File: config.mk
export PLATFORM = asap7
export DESIGN_NAME = bus_sync_blink
export DESIGN_NICKNAME = d
export VERILOG_FILES = /design/src/rtl/bus_sync_blink.sv
export SDC_FILE = /design/constraint.sdc
export NUM_CORES = 1
export LEC_CHECK = 0
export BUFFER_PORTS_ARGS = -buffer_cell BUFx2_ASAP7_75t_R
export CAP_MARGIN = 40
export CORE_AREA = 1.5 1.5 5.6 5.8
export CORNER = BC
export CTS_CLUSTER_DIAMETER = 30
export CTS_CLUSTER_SIZE = 40
export DETAILED_ROUTE_END_ITERATION = 8
export DIE_AREA = 0 0 7.1 7.3
export GPL_TIMING_DRIVEN = 0
export PLACE_DENSITY = 0.5
export SLEW_MARGIN = 20
export SYNTH_ARGS = -nofsm -noshare
export SYNTH_HDL_FRONTEND = slang
export SYNTH_SLANG_ARGS = --single-unit
File: constraint.sdc
# times in ps, capacitances in fF
create_clock -name CLK1 -period 80 [get_ports CLK1]
set_input_delay 4 -clock CLK1 [delete_from_list [all_inputs] [get_ports CLK1]]
set_output_delay 4 -clock CLK1 [all_outputs]
set_load 0.5 [all_outputs]
File: src/rtl/bus_sync_blink.sv
// bus_sync_blink: CLK1-domain strobe/PHI synchronisers, PHI edge pulse and blink dividers (blinks built only with BUS_SYNC_BLINK_EN)
module bus_sync_blink #(
  parameter int SYNC_STAGES  = 2,
  parameter int PHI_DIV_BITS = 23,
  parameter int CLK_DIV_BITS = 24
) (
  input  logic CLK1,
  input  logic RST,
  input  logic PHI,
  input  logic IORQ,
  input  logic RD,
  input  logic WR,
  output logic io_read,
  output logic io_write,
  output logic phi_read,
  output logic phi_edge,
  output logic blink1,
  output logic blink2
);
  if (SYNC_STAGES < 2 || PHI_DIV_BITS < 1 || CLK_DIV_BITS < 1) begin : g_bad_cfg
    $error("bus_sync_blink: illegal parameter set");
  end
  logic rd_req, wr_req, phi_prev;
  logic [SYNC_STAGES-1:0] rd_sync, wr_sync, phi_sync;
  assign rd_req = ~IORQ & ~RD;
  assign wr_req = ~IORQ & ~WR;
  // decoded strobes and PHI each ripple through their own chain; phi_prev trails phi_read by one cycle
  always_ff @(posedge CLK1) begin
    rd_sync  <= RST ? '0 : {rd_sync[SYNC_STAGES-2:0], rd_req};
    wr_sync  <= RST ? '0 : {wr_sync[SYNC_STAGES-2:0], wr_req};
    phi_sync <= RST ? '0 : {phi_sync[SYNC_STAGES-2:0], PHI};
    phi_prev <= RST ? 1'b0 : phi_read;
  end
  assign io_read  = rd_sync[SYNC_STAGES-1];
  assign io_write = wr_sync[SYNC_STAGES-1];
  assign phi_read = phi_sync[SYNC_STAGES-1];
  assign phi_edge = phi_read & ~phi_prev;
`ifdef BUS_SYNC_BLINK_EN
  logic [PHI_DIV_BITS-1:0] phi_cnt;
  logic [CLK_DIV_BITS-1:0] clk_cnt;
  // phi_cnt counts PHI rising edges, clk_cnt counts CLK1 cycles; reset beats increment
  always_ff @(posedge CLK1) begin
    phi_cnt <= RST ? '0 : phi_cnt + PHI_DIV_BITS'(phi_edge);
    clk_cnt <= RST ? '0 : clk_cnt + CLK_DIV_BITS'(1);
  end
  assign blink1 = phi_cnt[PHI_DIV_BITS-1];
  assign blink2 = clk_cnt[CLK_DIV_BITS-1];
`else
  assign blink1 = 1'b0;
  assign blink2 = 1'b0;
`endif
endmodule

# Word level (Yosys, flattened, before mapping)
# Index checks and enable logic that the tools add are counted.
# op_classes
bitwise	7
# ops
operator	n
$not A1 Y1	4
$and A1 B1 Y1	3
# totals
regBits	7
input_bits	6
elab_cells	11

# Logic depth before layout (Yosys ltp)
# depth
ltp_word	2
depth_mapped	3
depth_no_buf	2

# Least setup slack after synthesis
# No wires, ideal clock.
# synth_timing
kind	register to output
start	register phi_sync[1]
end	output port phi_edge
t_arrival_ps	60.0
path_slack_ps	16.0
stages_incl_launch_ff	3
path_cell_list	DFFHQNx1 INVx2 AND2x2
# synth_via
elab_chain_cells	1
# synth_rtl
item	line_no	rtl
start: declaration	24	logic [SYNC_STAGES-1:0] rd_sync, wr_sync, phi_sync;
start signal: assignment	31	phi_sync <= RST ? '0 : {phi_sync[SYNC_STAGES-2:0], PHI};
$and A1 B1 Y1	37	assign phi_edge = phi_read & ~phi_prev;
end: declaration	16	output logic phi_edge,
# No other way between the ends.

# Worst setup path in the final report
# Ends and elaborated chain as after synthesis.

==> flow_metrics.tcl <==
set metrics [dict create \
    status "finished with violations" \
    violations "negative setup slack" \
    n_antenna_cell 0 \
    fill_cells 80 \
    min_path_type "in -> reg" \
    firstDrtPassIters 1 \
    clk_pin_slew_ps 11 \
    drv_cap 0 \
    overflow 0 \
    grt_pass1_vias 208 \
    worstHoldEndpoint "rd_sync[0]" \
    yosys_most_used_dff "DFFHQNx1" \
    cp-end-kind "output port" \
    wirelength_um 54 \
    slew_headroom_pct 93.20 \
    drive_gt1_share_pct 61.70 \
    cellLeakagePower_uw 0.003228 \
    die_h_um 7.300 \
    rsz0062_at_grt "true" \
    grt_pass1_wl_um 89 \
    arrival_ps 101 \
    synthCells 25 \
    wl_per_cell_um 0.7013 \
    yosysTopAreaCellShare_pct 60.34 \
    min_from "RD" \
    cp_max_fo 2 \
    numCtsBuffers 3 \
    ant_nets 0 \
    use_m4_pct 3.406 \
    cts_sinks 7 \
    ys_ff_latch 7 \
    critPathKind "reg -> out" \
    fin_crit_sh_pct 131.5 \
    synth.area.top_cells "DFFHQNx1, NOR2x1, AND2x2" \
    yosysTopAreaCell "DFFHQNx1" \
    start_kind "flip-flop" \
    synth_area_per_cell_um2 0.1353 \
    ioPinCount 12 \
    hold_viol 0 \
    setup_viol 4 \
    cts_buffer_depth 2 \
    synth_common_cells "DFFHQNx1, NOR2x1, INVx1, INVx2" \
    crit_path_cell_trace "INVx2 > AND2x2 > BUFx3" \
    core_area_um2 16.40 \
    reg2reg_from "phi_sync[1]" \
    cpPeakStageDelay_ps 40 \
    setup-tns-final_ps -46.72 \
    drt-initial-drc-count 0 \
    p_per_area_nw_per_um2 48390 \
    die_w_um 7.100 \
    grt_max_degree 5 \
    grt-busiest-layer "M4" \
    vias_per_cell 2.805 \
    yosysMostFrequentCell "DFFHQNx1" \
    port_buffers 8 \
    reg2regPathDepth 2 \
    worst_ep_required_time_ps 76 \
    fin_crit_ps 105.2 \
    place_ws_ps 2.492 \
    crit_path_top_delay_cell "DFFHQNx1" \
    synth_cell_type_count 9 \
    initial_core_util_pct 20.63 \
    finalWorstSetupSlack_ps -25.18 \
    htree_levels 1 \
    grt_util_m2_pct 1.968 \
    ys_seq_area_share_pct 60.34 \
    power_uw 285.0 \
    gp_congestion 0.4573 \
    async_reset_ff_share_pct 0 \
    grt_usage_pct 1.643 \
    peakVddDrop_uv 10060 \
    fin_nets 54 \
    vias 216 \
    insertion_delay_ps 27 \
    finClkSkew_ps 1.290 \
    syn_area_um2 3.383 \
    rows 15 \
    hold_depth 4 \
    ys_warn_count 1 \
    die-area_um2 51.83 \
    syn2layout_area_growth_pct 74.12 \
    worstReg2RegEnd "phi_prev" \
    root_buffer "BUFx2" \
    m3_usage_pct 2.522 \
    worst_pin_slew_ps 21.76 \
    drc 0 \
    fmax_mhz 9507 \
    slew_violations 0 \
    cts_tree "built" \
    rrSetupSlack_ps 8 \
]
power by group:
part / leakage [µW] / switching, µW / internal, µW
Clock: 0.000174 / 48.5 / 65.8
Combinational: 0.00191 / 10.9 / 21.1
Sequential: 0.00114 / 1.99 / 137
per-stage QoR:
stage / cells / cell area (µm²) / hold slack, ps / utilization [%]
4_1_cts: 77 / 5.890 / 1.293 / 35.91
3_3_place_gp: 64 / 4.884 / 12.43 / 29.78
6_report: 77 / 5.890 / 1.817 / 35.91
5_1_grt: 77 / 5.890 / 1.208 / 35.91
2_1_floorplan: 26 / 3.426 / 6.153 / -
3_5_place_dp: 64 / 4.884 / 12.62 / 29.78
flip-flops by register name (all words and copies together), names as in the netlist:
register	cells
wr_sync	2
phi_sync	2
rd_sync	2
phi_prev	1
kinds of logic (layout without fill, tap and decap cells):
kind of cell  Yosys count  in the layout  share of synthesized area (%)
simple gates            8              8                          20.69
other cells             1              2                          1.293
buf+inv                 9             30                          17.67
flops                   7              7                          60.34
how the worst max path moves through the flow:
stage                      from  cells past startpoint  slack (ps)       end
floorplan           phi_sync[1]                      2          16  phi_edge
global placement    phi_sync[1]                      3           3  phi_edge
detailed placement  phi_sync[1]                      3           2  phi_edge
CTS                 phi_sync[1]                      3         -25  phi_edge
global route        phi_sync[1]                      3         -29  phi_edge
finish              phi_sync[1]                      3         -25  phi_edge
cell usage in the layout, fill, tap and decap left out:
master and count:
INVx2 3, BUFx3 4, AND2x2 2, INVx1 3, BUFx2 19, BUFx6f 1, DFFHQNx1 7, NOR2x1 4
TIELOx1 2, OR3x1 2
final cells by class:
class	instances	area, µm²	area share (%)
Tie cell	2	0.08748	1.485
Multi-Input combinational cell	8	0.6998	11.88
Inverter	6	0.3062	5.198
Buffer	3	0.2916	4.950
Timing Repair Buffer	17	1.298	22.03
Clock buffer	4	0.2916	4.950
Tap cell	30	0.8748	14.85
Sequential cell	7	2.041	34.65
per-layer routing:
metal	routed length [µm]	vias to the layer above
M1	-	108
M2	19	89
M3	18	15
M4	15	4
M5	0	0
M6	0	0
M7	0	-
critical path, delay by kind of cell (launching register included):
kind | cells | cell delay (ps)
buffers and inverters | 2 | 19
and+or+nand+nor | 1 | 15
DFF | 1 | 40
repair_timing:
item	in CTS	in global routing
resized for setup	3	0
hold buffers	8	0
setup buffers	1	0
endpoints found under the hold margin	7	0
setup endpoints to repair	4	4
gates cloned	0	0
Power figures use the tool's default switching activity.
